### src/rtl/grf_arb_pkg.sv
`default_nettype none
// ============================================================================
// Module      : grf_arb_pkg
// Description : Shared definitions for the GRF write-port arbiter: FSM state
//               encoding, B-queue depth, the hard-wired-zero register address
//               and the queued-entry record.
// Revision    : 1.0 - initial release
// ============================================================================
package grf_arb_pkg;

    // Arbiter FSM encoding
    localparam logic [0:0] c_NORM  = 1'b0;
    localparam logic [0:0] c_FORCE = 1'b1;

    // Depth of the B-request queue
    localparam int c_FIFO_DEPTH = 2;

    // Register $0 is hard-wired to zero; writes to it are dropped
    localparam logic [4:0] c_ADDR_ZERO = 5'd0;

    typedef struct packed {
        logic [4:0]  addr;
        logic [31:0] data;
        logic [31:0] pc;
    } grf_arb_entry_t;

endpackage
`default_nettype wire

### src/rtl/grf_arb_fifo2.sv
`default_nettype none
// ============================================================================
// Module      : grf_arb_fifo2
// Description : Shallow shift-style queue for B write requests. Entry 0 is
//               always the head; a pop shifts everything down one slot and a
//               push lands in the first free slot after that shift, so a push
//               and a pop on the same edge keep the occupancy unchanged.
//               Pushes are ignored while full, even when popping.
// Ports       : clk, reset (sync, active-low)
//               i_push, i_din   - enqueue request and payload
//               i_pop           - dequeue the head (only when non-empty)
//               o_full, o_empty - registered occupancy flags
//               o_head          - current head entry
//               o_valid, o_addr - per-entry valid bits and address taps
// Revision    : 1.0 - initial release
// ============================================================================
module grf_arb_fifo2
    import grf_arb_pkg::*;
(
    input  logic                              clk,
    input  logic                              reset,
    input  logic                              i_push,
    input  grf_arb_entry_t                    i_din,
    input  logic                              i_pop,
    output logic                              o_full,
    output logic                              o_empty,
    output grf_arb_entry_t                    o_head,
    output logic [c_FIFO_DEPTH-1:0]           o_valid,
    output logic [c_FIFO_DEPTH-1:0][4:0]      o_addr
);

    logic [c_FIFO_DEPTH-1:0] r_valid;
    grf_arb_entry_t          r_entry     [c_FIFO_DEPTH];
    logic [c_FIFO_DEPTH-1:0] w_valid_nxt;
    grf_arb_entry_t          w_entry_nxt [c_FIFO_DEPTH];
    logic                    w_push_ok;
    logic                    w_placed;

    assign w_push_ok = i_push && !r_valid[c_FIFO_DEPTH-1];

    always_comb begin
        w_valid_nxt = r_valid;
        w_placed    = 1'b0;
        for (int i = 0; i < c_FIFO_DEPTH; i++) begin
            w_entry_nxt[i] = r_entry[i];
        end
        if (i_pop) begin
            for (int i = 0; i < c_FIFO_DEPTH - 1; i++) begin
                w_entry_nxt[i] = r_entry[i+1];
                w_valid_nxt[i] = r_valid[i+1];
            end
            w_valid_nxt[c_FIFO_DEPTH-1] = 1'b0;
        end
        if (w_push_ok) begin
            for (int i = 0; i < c_FIFO_DEPTH; i++) begin
                if (!w_placed && !w_valid_nxt[i]) begin
                    w_entry_nxt[i] = i_din;
                    w_valid_nxt[i] = 1'b1;
                    w_placed       = 1'b1;
                end
            end
        end
    end

    always_ff @(posedge clk) begin
        if (!reset) begin
            r_valid <= '0;
        end else begin
            r_valid <= w_valid_nxt;
        end
    end

    // Payload needs no reset: it is only observed through r_valid
    always_ff @(posedge clk) begin
        r_entry <= w_entry_nxt;
    end

    assign o_full  = r_valid[c_FIFO_DEPTH-1];
    assign o_empty = !r_valid[0];
    assign o_head  = r_entry[0];
    assign o_valid = r_valid;

    generate
        for (genvar gi = 0; gi < c_FIFO_DEPTH; gi++) begin : g_tap
            assign o_addr[gi] = r_entry[gi].addr;
        end
    endgenerate

endmodule
`default_nettype wire

### src/rtl/grf_wport_arbiter.sv
`default_nettype none
// ============================================================================
// Module      : grf_wport_arbiter
// Description : Arbitrates the single GRF write port between the pipeline
//               writeback (A, zero latency, no backpressure) and results of
//               multi-cycle units (B, queued). A wins in NORM; a queued B head
//               that has been blocked MAX_WAIT cycles is forced through in a
//               one-cycle FORCE state that stalls the pipeline WB stage.
// Config      : GRF_ARB_HAZARD_EN - when defined, q_hazard reports whether
//               q_addr matches a pending B write; otherwise tied to 0.
// Ports       : clk, reset (sync, active-low)
//               a_we/a_addr/a_data/a_pc         - A requester
//               b_valid/b_addr/b_data/b_pc      - B requester, b_ready accept
//               writeEn/WAddr/WData/PC          - GRF write port
//               stall                           - hold WB stage this cycle
//               q_addr/q_hazard                 - pending-write hazard query
// Revision    : 1.0 - initial release
// ============================================================================
module grf_wport_arbiter
    import grf_arb_pkg::*;
#(
    parameter int MAX_WAIT = 4
) (
    input  logic        clk,
    input  logic        reset,
    input  logic        a_we,
    input  logic [4:0]  a_addr,
    input  logic [31:0] a_data,
    input  logic [31:0] a_pc,
    input  logic        b_valid,
    input  logic [4:0]  b_addr,
    input  logic [31:0] b_data,
    input  logic [31:0] b_pc,
    output logic        b_ready,
    output logic        writeEn,
    output logic [4:0]  WAddr,
    output logic [31:0] WData,
    output logic [31:0] PC,
    output logic        stall,
    input  logic [4:0]  q_addr,
    output logic        q_hazard
);

    localparam logic [3:0] c_MAX_WAIT = 4'(MAX_WAIT);

    logic [0:0]                      r_state;
    logic [0:0]                      w_state_nxt;
    logic [3:0]                      r_wait;
    logic [3:0]                      w_wait_nxt;
    logic [3:0]                      w_wait_inc;
    logic                            w_a_req;
    logic                            w_b_accept;
    logic                            w_push;
    logic                            w_grant_a;
    logic                            w_grant_b;
    logic                            w_full;
    logic                            w_empty;
    grf_arb_entry_t                  w_head;
    grf_arb_entry_t                  w_din;
    logic [c_FIFO_DEPTH-1:0]         w_valid;
    logic [c_FIFO_DEPTH-1:0][4:0]    w_addr_tap;

    // While reset is held the FIFO is being cleared, so advertise the
    // post-reset value rather than the stale full flag.
    assign b_ready    = !reset || !w_full;
    assign w_b_accept = b_valid && b_ready;
    assign w_push     = w_b_accept && (b_addr != c_ADDR_ZERO);
    assign w_a_req    = a_we && (a_addr != c_ADDR_ZERO);
    assign w_wait_inc = r_wait + 4'd1;
    assign w_din      = '{addr: b_addr, data: b_data, pc: b_pc};

    grf_arb_fifo2 u_fifo (
        .clk     (clk),
        .reset   (reset),
        .i_push  (w_push),
        .i_din   (w_din),
        .i_pop   (w_grant_b),
        .o_full  (w_full),
        .o_empty (w_empty),
        .o_head  (w_head),
        .o_valid (w_valid),
        .o_addr  (w_addr_tap)
    );

    always_ff @(posedge clk) begin
        if (!reset) begin
            r_state <= c_NORM;
            r_wait  <= 4'd0;
        end else begin
            r_state <= w_state_nxt;
            r_wait  <= w_wait_nxt;
        end
    end

    always_comb begin
        w_grant_a   = 1'b0;
        w_grant_b   = 1'b0;
        w_state_nxt = r_state;
        w_wait_nxt  = r_wait;
        if (r_state == c_FORCE) begin
            w_grant_b   = !w_empty;
            w_state_nxt = c_NORM;
            w_wait_nxt  = 4'd0;
        end else begin
            if (w_a_req) begin
                w_grant_a = 1'b1;
            end else if (!w_empty) begin
                w_grant_b = 1'b1;
            end
            if (w_empty || w_grant_b) begin
                w_wait_nxt = 4'd0;
            end else begin
                w_wait_nxt = w_wait_inc;
                // The edge that brings the counter to MAX_WAIT enters FORCE
                if (w_wait_inc == c_MAX_WAIT) begin
                    w_state_nxt = c_FORCE;
                end
            end
        end
        // Outputs and the dequeue are suppressed during the reset cycle
        if (!reset) begin
            w_grant_a = 1'b0;
            w_grant_b = 1'b0;
        end
    end

    always_comb begin
        writeEn = 1'b0;
        WAddr   = 5'd0;
        WData   = 32'd0;
        PC      = 32'd0;
        if (w_grant_a) begin
            writeEn = 1'b1;
            WAddr   = a_addr;
            WData   = a_data;
            PC      = a_pc;
        end else if (w_grant_b) begin
            writeEn = 1'b1;
            WAddr   = w_head.addr;
            WData   = w_head.data;
            PC      = w_head.pc;
        end
    end

    assign stall = reset && (r_state == c_FORCE);

`ifdef GRF_ARB_HAZARD_EN
    always_comb begin
        q_hazard = 1'b0;
        if (reset && (q_addr != c_ADDR_ZERO)) begin
            for (int i = 0; i < c_FIFO_DEPTH; i++) begin
                if (w_valid[i] && (w_addr_tap[i] == q_addr)) begin
                    q_hazard = 1'b1;
                end
            end
            if (w_b_accept && (b_addr == q_addr)) begin
                q_hazard = 1'b1;
            end
        end
    end
`else
    assign q_hazard = 1'b0;

    // Query inputs and entry taps have no consumer in this build
    logic w_unused_hazard;
    assign w_unused_hazard = ^{q_addr, w_valid, w_addr_tap};
`endif

endmodule
`default_nettype wire

### config.mk
export PLATFORM = ihp-sg13g2
export DESIGN_NAME = grf_wport_arbiter
export DESIGN_NICKNAME = d
export VERILOG_FILES = /design/src/rtl/grf_arb_pkg.sv /design/src/rtl/grf_arb_fifo2.sv /design/src/rtl/grf_wport_arbiter.sv
export SDC_FILE = /design/constraint.sdc
export NUM_CORES = 1
export LEC_CHECK = 0
export BUFFER_PORTS_ARGS = -buffer_cell sg13g2_buf_2
export CORE_MARGIN = 25
export CORE_UTILIZATION = 30
export DETAILED_ROUTE_END_ITERATION = 8
export PLACE_DENSITY = 0.57
export SLEW_MARGIN = 20
export SYNTH_ARGS = -nofsm -noshare
export SYNTH_HDL_FRONTEND = slang
export SYNTH_SLANG_ARGS = --single-unit
### constraint.sdc
create_clock -name clk -period 1.25 [get_ports clk]
set_clock_uncertainty 0.2 [all_clocks]
set_input_delay 0.125 -clock clk [delete_from_list [all_inputs] [get_ports clk]]
set_output_delay 0.125 -clock clk [all_outputs]
set_load 0.01 [all_outputs]
==> results.sh, run 1 <==
export IMPL_outcome="complete, but fails checks"
export IMPL_cts_tree="done"
export IMPL_worst_setup_path_start_kind="register"
export IMPL_swShare_pct=17.6
export IMPL_rsz0062_at_grt="yes"
export IMPL_ys_warn_count=1
export IMPL_hold_viol=1
export IMPL_antenna_found_initial=0
export IMPL_holdWs_ps=-31.7
export IMPL_vias_per_cell=4.96
export IMPL_setup_slack_ps=-533
export IMPL_portBuffers=213
export IMPL_cts_buffer_depth=3
export IMPL_ys_seq_elements=145
export IMPL_initial_core_util_pct=30.5
export IMPL_synth_cell_types=29
export IMPL_numClockSinks=145
export IMPL_slew_headroom_pct=93.1
export IMPL_clockPowerShare_pct=34.8
export IMPL_die_area_sq_um=68200
export IMPL_firstDrtPassIters=4
export IMPL_grt_pass1_wl_um=46500
export IMPL_ir_worst_vdd_v=0.0166
export IMPL_grt_pass1_vias=6423
export IMPL_clkTransAtPathRegs_ps=30
export IMPL_setup_tns_ps=-62080
export IMPL_detail_route_antenna_nets=0
export IMPL_dr_wl_metal3_um=15400
export IMPL_finalCoreUtilization_pct=49.8
export IMPL_worst_slew_pin_transition_ps=173
export IMPL_drt_iter0_markers=211
export IMPL_seqPwrFrac_pct=50.7
export IMPL_syn_cell_area_sq_um=13400
export IMPL_violations="hold timing, fanout limit, setup timing"
export IMPL_die_x_um=261
export IMPL_internal_power_uw=13100
export IMPL_grt_overflow_total=0
export IMPL_metal4_length_um=133
export IMPL_drv_slew=0
export IMPL_cp_end_kind="output port"
export IMPL_required_ps=930
export IMPL_cts_max_level=5
export IMPL_p_per_area_nw_per_um2=729
export IMPL_place_hpwl_um=22700
export IMPL_crit_type="register to output port"
export IMPL_fmaxAchievable_mhz=561
export IMPL_nets=1294
export IMPL_setup_viol=214
export IMPL_ys_flop_type="dfrbpq_1"
export IMPL_metal2Wirelength_um=15500
export IMPL_cts_hold_fix_buffers=71
export IMPL_cp_max_fo=8
export IMPL_p_sw_uw=2800
export IMPL_cts_made_buffers=49
export IMPL_p_leak_uw=1.63
export IMPL_fin_crit_sh_pct=143
export IMPL_dr_total_vias=5757
export IMPL_hp_class="input pin to register"
export IMPL_route_detailed_drc=0
export IMPL_synth_most_common_cell="mux2_1"
export IMPL_yosysTopAreaCellShare_pct=53.1
export IMPL_routabilityCongestion=0.581
export IMPL_yosysTopAreaCell="dfrbpq_1"
export IMPL_n_antenna_cell=0
export IMPL_core_area_sq_um=43800
export IMPL_drv_fanout=1
export IMPL_wl_um=31100
export IMPL_synthCells=568
export IMPL_die_y_um=261
export IMPL_synth_common_cells="203 x mux2_1, 145 x dfrbpq_1, 71 x inv_1"
export IMPL_drive_above_1_share_pct=33.5
export IMPL_ys_seq_area_share_pct=53.1
export IMPL_area_growth_pct=63.1
export IMPL_tap_cell_count=0
export IMPL_cp_arrival_ps=1460
export IMPL_rows=55
export IMPL_clk_latency_ps=370
export IMPL_fin_crit_ps=1780
export IMPL_grt_total_usage_pct=5.97
export IMPL_cap_violations=0
export IMPL_root_buffer="buf_8"
export IMPL_grt_max_degree=17
export IMPL_synth_avg_cell_area_sq_um=23.6
export IMPL_wire_per_inst_um=26.8
export IMPL_num_io_pins=220
export IMPL_combPwrFrac_pct=14.5
export IMPL_yosys_top_cells_area="dfrbpq_1 53%, mux2_1 28%, a22oi_1 5.6%"
==> logic make-up after synthesis <==
family / after synthesis / synth area share (%)
compound gates: 75 / 6.07
xor+xnor: 3 / 0.326
buf+inv: 112 / 10.5
other cells: 2 / 0.109
mux: 207 / 28.1
flops: 145 / 53.1
simple gates: 24 / 1.72
==> registers in the layout, summed over array words and instances, names as in the netlist <==
register / cells
r_state: 1
r_wait: 4
u_fifo.o_addr: 10
u_fifo.o_head: 64
u_fifo.o_valid: 2
u_fifo.r_entry: 64
==> per-stage QoR <==
step	power [uW]	cell area, sq um	setup WS [ps]	std cells	hold slack, ps
global route	16500	21800	-676	1160	-30.5
detailed placement	9960	16800	-294	975	71.2
CTS	15900	21000	-531	1136	-65.8
global placement	9940	16800	-280	975	71.7
floorplan	9290	14400	-25.4	712	52.5
finish	15900	21800	-533	1160	-31.7
==> path summary, 6_finish.rpt <==
| check | to | cells past startpoint | slack (ps) | startpoint |
|---|---|---|---|---|
| max | WData[27] | 9 | -530 | r_state |
| min | u_fifo.o_valid[1] | 5 | -30 | reset |
| max reg2reg | u_fifo.o_head[59] | 15 | -530 | r_state |
| min reg2reg | r_state | 1 | 90 | r_wait[3] |
==> worst max-delay path, cell delays in order, from the launching register on <==
cell and delay [ps]:
dfrbpq_2 190, nand2b_2 110, buf_1 80, a21oi_2 100, and2_2 200, buf_16 120
buf_16 80, a22oi_1 60, inv_1 60, buf_2 100
==> per-layer routing <==
layer | track usage, % | vias to the layer above | part of all wire [%]
Metal1 | - | 3162 | -
Metal2 | 13.2 | 2561 | 50
Metal3 | 10.9 | 32 | 50
Metal4 | 0 | 2 | 0.43
Metal5 | 0 | - | 0.016
==> repair_timing <==
action,in CTS,in global routing
setup buffers,26,24
hold endpoints to repair,140,1
pin swaps,37,28
gates resized for setup,113,56
setup endpoints to repair,214,214
==> placed cells by master, fill, tap and decap left out, types with 2 or more instances in the layout <==
cell	n
a21oi_2	2
a22oi_1	69
buf_1	34
buf_16	66
buf_2	222
buf_4	2
buf_8	79
dfrbpq_1	144
dlygate4sd3_1	71
inv_1	86
mux2_1	203
mux2_2	4
nand2_1	3
nand3_1	4
nor2_2	7
o21ai_1	2
tiehi	145
xor2_1	2
==> power by group through the flow <==
| stage | Sequential [uW] | Clock (uW) | Combinational [uW] |
|---|---|---|---|
| 2_1_floorplan | 7950 | 0 | 1330 |
| 6_report | 8070 | 5530 | 2310 |
| 5_1_grt | 8170 | 5880 | 2490 |
| 4_1_cts | 8080 | 5640 | 2210 |
| 3_3_place_gp | 8120 | 0 | 1820 |
| 3_5_place_dp | 8130 | 0 | 1840 |
==> layout make-up <==
cell class	instances	area, sq um
clock buffers	49	1500
repair buffers	425	6800
multi-input cells	309	4890
clock inverters	15	81.6
fillers	2347	22000
inverters	71	386
tie cells	146	1060
flip-flops and latches	145	7110
Note: power is estimated with default switching activity, not from simulation.
==> run 2: changes to the inputs <==
--- a/config.mk
+++ b/config.mk
@@ -10,6 +10,7 @@
 export CORE_UTILIZATION = 30
 export DETAILED_ROUTE_END_ITERATION = 8
 export PLACE_DENSITY = 0.57
+export SKIP_CTS_REPAIR_TIMING = 1
 export SLEW_MARGIN = 20
 export SYNTH_ARGS = -nofsm -noshare
 export SYNTH_HDL_FRONTEND = slang
==> run 2 against run 1 <==
- the flow still finishes with violations (hold timing, fanout limit, setup timing)
- critical path depth is the same
- via count down 1.7%
- fmax rose by 0.95%
- worst setup slack improved by 17 ps
- die area unchanged
- sequential power hardly changed
- clock power barely moved
- combinational power down 4%
- global-route usage fell by 0.42 points
- clock-buffer cell count is the same
- critical path type unchanged
- critical endpoint is now WData[12]
==> results.sh, run 2 (same netlist as run 1, synthesis figures left out) <==
export IMPL_grt_total_usage_pct=5.55
export IMPL_hp_class="input pin to register"
export IMPL_detail_route_antenna_nets=0
export IMPL_worst_path_dominant_cell_family="buffers and inverters"
export IMPL_crit_buf_inv=5
export IMPL_antenna_found_initial=0
export IMPL_violations="hold timing, fanout limit, setup timing"
export IMPL_layout_common_cells="218 x buf_2, 203 x mux2_1, 145 x tiehi, 144 x dfrbpq_1, 86 x inv_1"
export IMPL_wire_per_inst_um=26.2
export IMPL_grt_max_degree=17
export IMPL_cp_end_kind="output port"
export IMPL_wl_um=30400
export IMPL_core_area_sq_um=43800
export IMPL_cts_made_buffers=49
export IMPL_tap_cell_count=0
export IMPL_crit_top_cell="buf_2"
export IMPL_grt_overflow_total=0
export IMPL_swShare_pct=17.4
export IMPL_grt_pass1_vias=5942
export IMPL_ir_worst_vdd_v=0.00907
export IMPL_initial_core_util_pct=30.5
export IMPL_slew_headroom_pct=93.1
export IMPL_rows=55
export IMPL_die_area_sq_um=68200
export IMPL_root_buffer="buf_8"
export IMPL_cts_buffer_depth=3
export IMPL_combPwrFrac_pct=14.1
export IMPL_fin_crit_ps=1770
export IMPL_drv_fanout=1
export IMPL_outcome="complete, but fails checks"
export IMPL_worst_slew_pin_transition_ps=174
export IMPL_setup_viol=214
export IMPL_firstDrtPassIters=4
export IMPL_routabilityCongestion=0.581
export IMPL_power_uw=15800
export IMPL_post_place_ws_ps=-294
export IMPL_vias_per_cell=4.89
export IMPL_die_y_um=261
export IMPL_required_ps=930
export IMPL_setup_slack_ps=-516
export IMPL_cap_violations=0
export IMPL_worst_setup_path_start_kind="register"
export IMPL_dr_total_vias=5659
export IMPL_internal_power_uw=13000
export IMPL_p_per_area_nw_per_um2=743
export IMPL_drt_iter0_markers=173
export IMPL_fin_crit_sh_pct=141
export IMPL_area_growth_pct=59.1
export IMPL_cp_arrival_ps=1440
export IMPL_drv_slew=0
export IMPL_holdWs_ps=-30.4
export IMPL_p_sw_uw=2760
export IMPL_clk_latency_ps=370
export IMPL_rsz0062_at_grt="yes"
export IMPL_grt_pass1_wl_um=42700
export IMPL_hold_viol=1
export IMPL_cts_max_level=5
export IMPL_n_antenna_cell=0
export IMPL_nets=1291
export IMPL_num_io_pins=220
export IMPL_fmaxAchievable_mhz=566
export IMPL_portBuffers=213
export IMPL_clockPowerShare_pct=34.9
export IMPL_drive_above_1_share_pct=32.1
export IMPL_final_common_cell="buf_2"
export IMPL_cts_tree="done"
export IMPL_setup_tns_ps=-56720
export IMPL_route_detailed_drc=0
export IMPL_cp_max_fo=8
export IMPL_slowest_delay_ps=190
export IMPL_worstPathCellList="nand2b_2 -> buf_2 -> a21oi_2 -> and2_2 -> buf_16 -> buf_4 -> a22oi_1 -> inv_1 -> buf_2"
export IMPL_seqPwrFrac_pct=51.0
export IMPL_die_x_um=261
export IMPL_crit_slowest_cell="dfrbpq_2"
export IMPL_clkTransAtPathRegs_ps=30
export IMPL_p_leak_uw=1.64
export IMPL_crit_type="register to output port"
export IMPL_place_hpwl_um=22700
export IMPL_finalCoreUtilization_pct=48.6
export IMPL_numClockSinks=145
export IMPL_fill_cells=2401
run 2: changes by cell type in the layout (fill, tap and decap cells not counted), sizes merged:
cell	before	now
buf	403	400
run 2: stage by stage:
stage,std cells,area [sq um]
global route,1157,21300
CTS,1039,18400
global placement,975,16800
detailed placement,975,16800
finish,1157,21300
floorplan,712,14400
run 2: per-layer routing:
| metal | wire, um | track usage (%) |
|---|---|---|
| Metal3 | 15200 | 10.7 |
| Metal2 | 15000 | 11.5 |
| Metal5 | 8 | 0 |
| Metal4 | 142 | 0 |
run 2: power by group through the flow:
stage,Sequential [uW],Clock (uW),Combinational [uW]
after CTS,8080,5640,1860
final,8060,5520,2220
after global routing,8160,5880,2410
after detailed placement,8130,0,1840
after global placement,8120,0,1820
after floorplan,7950,0,1330
run 2: path summary, 6_finish.rpt:
path / end / cells after the start / slack (ps) / startpoint
worst max-delay path: WData[12] / 9 / -520 / r_state
worst min-delay path: u_fifo.o_valid[1] / 5 / -30 / reset
worst max register to register: u_fifo.o_head[2] / 13 / -390 / r_state
worst min register to register: r_state / 1 / 90 / r_wait[3]
run 2: final cells by class:
class	instances	area (sq um)	share of cell area (%)
Clock buffer	49	1500	7.07
Inverter	71	386	1.82
Sequential cell	145	7110	33.4
Clock inverter	15	81.6	0.384
Tie cell	146	1060	4.98
Multi-Input combinational cell	309	4890	23.0
Timing Repair Buffer	422	6260	29.4
run 2: worst register-to-register path, stage delays in order (launching register included):
cell and delay (ps):
dfrbpq_2 190, nand2b_2 110, buf_2 80, a21oi_2 90
nor2_2 80, buf_8 100, buf_8 80, buf_8 70
buf_8 70, buf_8 70, buf_16 70, buf_16 80
mux2_2 140, mux2_1 110
==> run 3: changes to the inputs <==
--- a/config.mk
+++ b/config.mk
@@ -10,6 +10,7 @@
 export CORE_UTILIZATION = 30
 export DETAILED_ROUTE_END_ITERATION = 8
 export PLACE_DENSITY = 0.57
+export SETUP_SLACK_MARGIN = 0.2
 export SKIP_CTS_REPAIR_TIMING = 1
 export SLEW_MARGIN = 20
 export SYNTH_ARGS = -nofsm -noshare
==> run 3 against run 2 <==
- the flow still finishes with violations (hold timing, fanout limit, setup timing)
- sequential power about the same
- flip-flop and latch count unchanged
- core utilization rose by 0.075 points
- wire length up 3.1%
- via count rose by 0.48%
- clock power grew 0.7%
- power is 0.73% higher
- sequential share of layout area fell by 0.051 points
- largest cell class unchanged
- largest power group unchanged
==> results.sh, run 3 (same netlist as run 1, synthesis figures left out) <==
export IMPL_wl_um=31300
export IMPL_holdWs_ps=-136
export IMPL_die_y_um=261
export IMPL_fmaxAchievable_mhz=564
export IMPL_drv_slew=0
export IMPL_worst_slew_pin_transition_ps=176
export IMPL_area_growth_pct=59.3
export IMPL_grt_util_metal3_pct=10.3
export IMPL_cts_max_level=5
export IMPL_hp_class="input pin to register"
export IMPL_hold_viol=2
export IMPL_n_antenna_cell=0
export IMPL_worst_path_dominant_cell_family="buffers and inverters"
export IMPL_clk_latency_ps=370
export IMPL_p_per_area_nw_per_um2=747
export IMPL_layout_common_cells="223 x buf_2, 203 x mux2_1, 145 x tiehi, 144 x dfrbpq_1, 86 x inv_1"
export IMPL_p_leak_uw=1.63
export IMPL_combPwrFrac_pct=14.3
export IMPL_outcome="complete, but fails checks"
export IMPL_root_buffer="buf_8"
export IMPL_seqPwrFrac_pct=50.7
export IMPL_cts_tree="done"
export IMPL_cts_buffer_depth=3
export IMPL_clockPowerShare_pct=34.9
export IMPL_crit_slowest_cell="dfrbpq_1"
export IMPL_initial_core_util_pct=30.5
export IMPL_numClockSinks=145
export IMPL_detail_route_antenna_nets=0
export IMPL_fin_crit_ps=1770
export IMPL_cts_made_buffers=49
export IMPL_required_ps=930
export IMPL_setup_slack_ps=-524
export IMPL_rows=55
export IMPL_setup_viol=214
export IMPL_setup_tns_ps=-57620
export IMPL_crit_type="register to output port"
export IMPL_dr_total_vias=5686
export IMPL_metal4_usage_pct=0
export IMPL_ir_worst_vdd_v=0.0133
export IMPL_die_x_um=261
export IMPL_nets=1295
export IMPL_post_place_ws_ps=-422
export IMPL_cp_arrival_ps=1450
export IMPL_grt_busiest_layer="Metal2"
export IMPL_grt_max_degree=17
export IMPL_grt_pass1_vias=5919
export IMPL_vias_per_cell=4.90
export IMPL_tap_cell_count=0
export IMPL_crit_buf_inv=7
export IMPL_grt_overflow_total=0
export IMPL_rsz0062_at_grt="yes"
export IMPL_violations="hold timing, fanout limit, setup timing"
export IMPL_wire_per_inst_um=27.0
export IMPL_slowest_delay_ps=180
export IMPL_fill_cells=2413
export IMPL_swShare_pct=17.7
export IMPL_portBuffers=213
export IMPL_core_area_sq_um=43800
export IMPL_final_common_cell="buf_2"
export IMPL_cp_max_fo=7
export IMPL_use_metal2_pct=12.3
export IMPL_firstDrtPassIters=4
export IMPL_drt_iter0_markers=166
export IMPL_num_io_pins=220
export IMPL_routabilityCongestion=0.574
export IMPL_fin_crit_sh_pct=142
export IMPL_clkTransAtPathRegs_ps=30
export IMPL_die_area_sq_um=68200
export IMPL_worst_setup_path_start_kind="register"
export IMPL_grt_pass1_wl_um=43000
export IMPL_p_sw_uw=2820
export IMPL_internal_power_uw=13100
export IMPL_route_detailed_drc=0
export IMPL_worstPathCellList="nand2b_2 -> a21oi_2 -> nor2_2 -> buf_2 -> buf_16 -> buf_16 -> buf_4 -> buf_8 -> a22oi_1 -> inv_1 -> buf_2"
export IMPL_slew_headroom_pct=93.0
export IMPL_place_hpwl_um=23200
export IMPL_cap_violations=0
export IMPL_antenna_found_initial=0
export IMPL_cp_end_kind="output port"
export IMPL_drv_fanout=1
export IMPL_drive_above_1_share_pct=32.4
export IMPL_grt_total_usage_pct=5.62
-- run 3: cell count changes in the layout (fill, tap and decap cells not counted), sizes merged --
cell,delta
dlygate4sd3,-1
buf,+5
-- run 3: tightest hold or removal path: stages --
cell and delay [ps]:
buf_2 70, nand3_1 60, buf_1 80, a21oi_1 60
-- run 3: power by group through the flow --
| stage | clock (uW) | combinational (uW) | sequential [uW] |
|---|---|---|---|
| detailed placement | 0 | 1800 | 8140 |
| CTS | 5660 | 1810 | 8100 |
| floorplan | 0 | 1340 | 7950 |
| finish | 5560 | 2280 | 8080 |
| global placement | 0 | 1770 | 8130 |
| global route | 5910 | 2460 | 8180 |
-- run 3: metal layers --
| layer | up-vias | routed length [um] |
|---|---|---|
| Metal3 | 57 | 15000 |
| Metal4 | 0 | 438 |
| Metal1 | 3163 | - |
| Metal2 | 2466 | 15800 |
| Metal5 | - | 0 |
-- run 3: area by class of cell --
| class | instances | area, sq um | share of cell area (%) |
|---|---|---|---|
| repair buffers | 426 | 6290 | 29.5 |
| clock inverters | 15 | 81.6 | 0.383 |
| flip-flops and latches | 145 | 7110 | 33.3 |
| multi-input cells | 309 | 4890 | 23.0 |
| inverters | 71 | 386 | 1.81 |
| clock buffers | 49 | 1500 | 7.06 |
| tie cells | 146 | 1060 | 4.97 |
-- run 3: final timing paths --
check | slack, ps | startpoint | end | cells after the start
min | -140 | b_valid | u_fifo.o_valid[0] | 4
min reg2reg | 100 | r_wait[0] | r_wait[0] | 1
max | -520 | r_state | PC[23] | 11
max reg2reg | -270 | r_state | u_fifo.o_head[27] | 11
-- run 3: per-stage QoR --
stage,utilization [%],power [uW],cell area [sq um],instances
after CTS,41.8,15600,18300,1051
after detailed placement,38.2,9940,16700,987
after global placement,38.1,9900,16700,982
final,48.7,15900,21300,1161
after global routing,48.7,16600,21300,1161
after floorplan,-,9290,14500,712
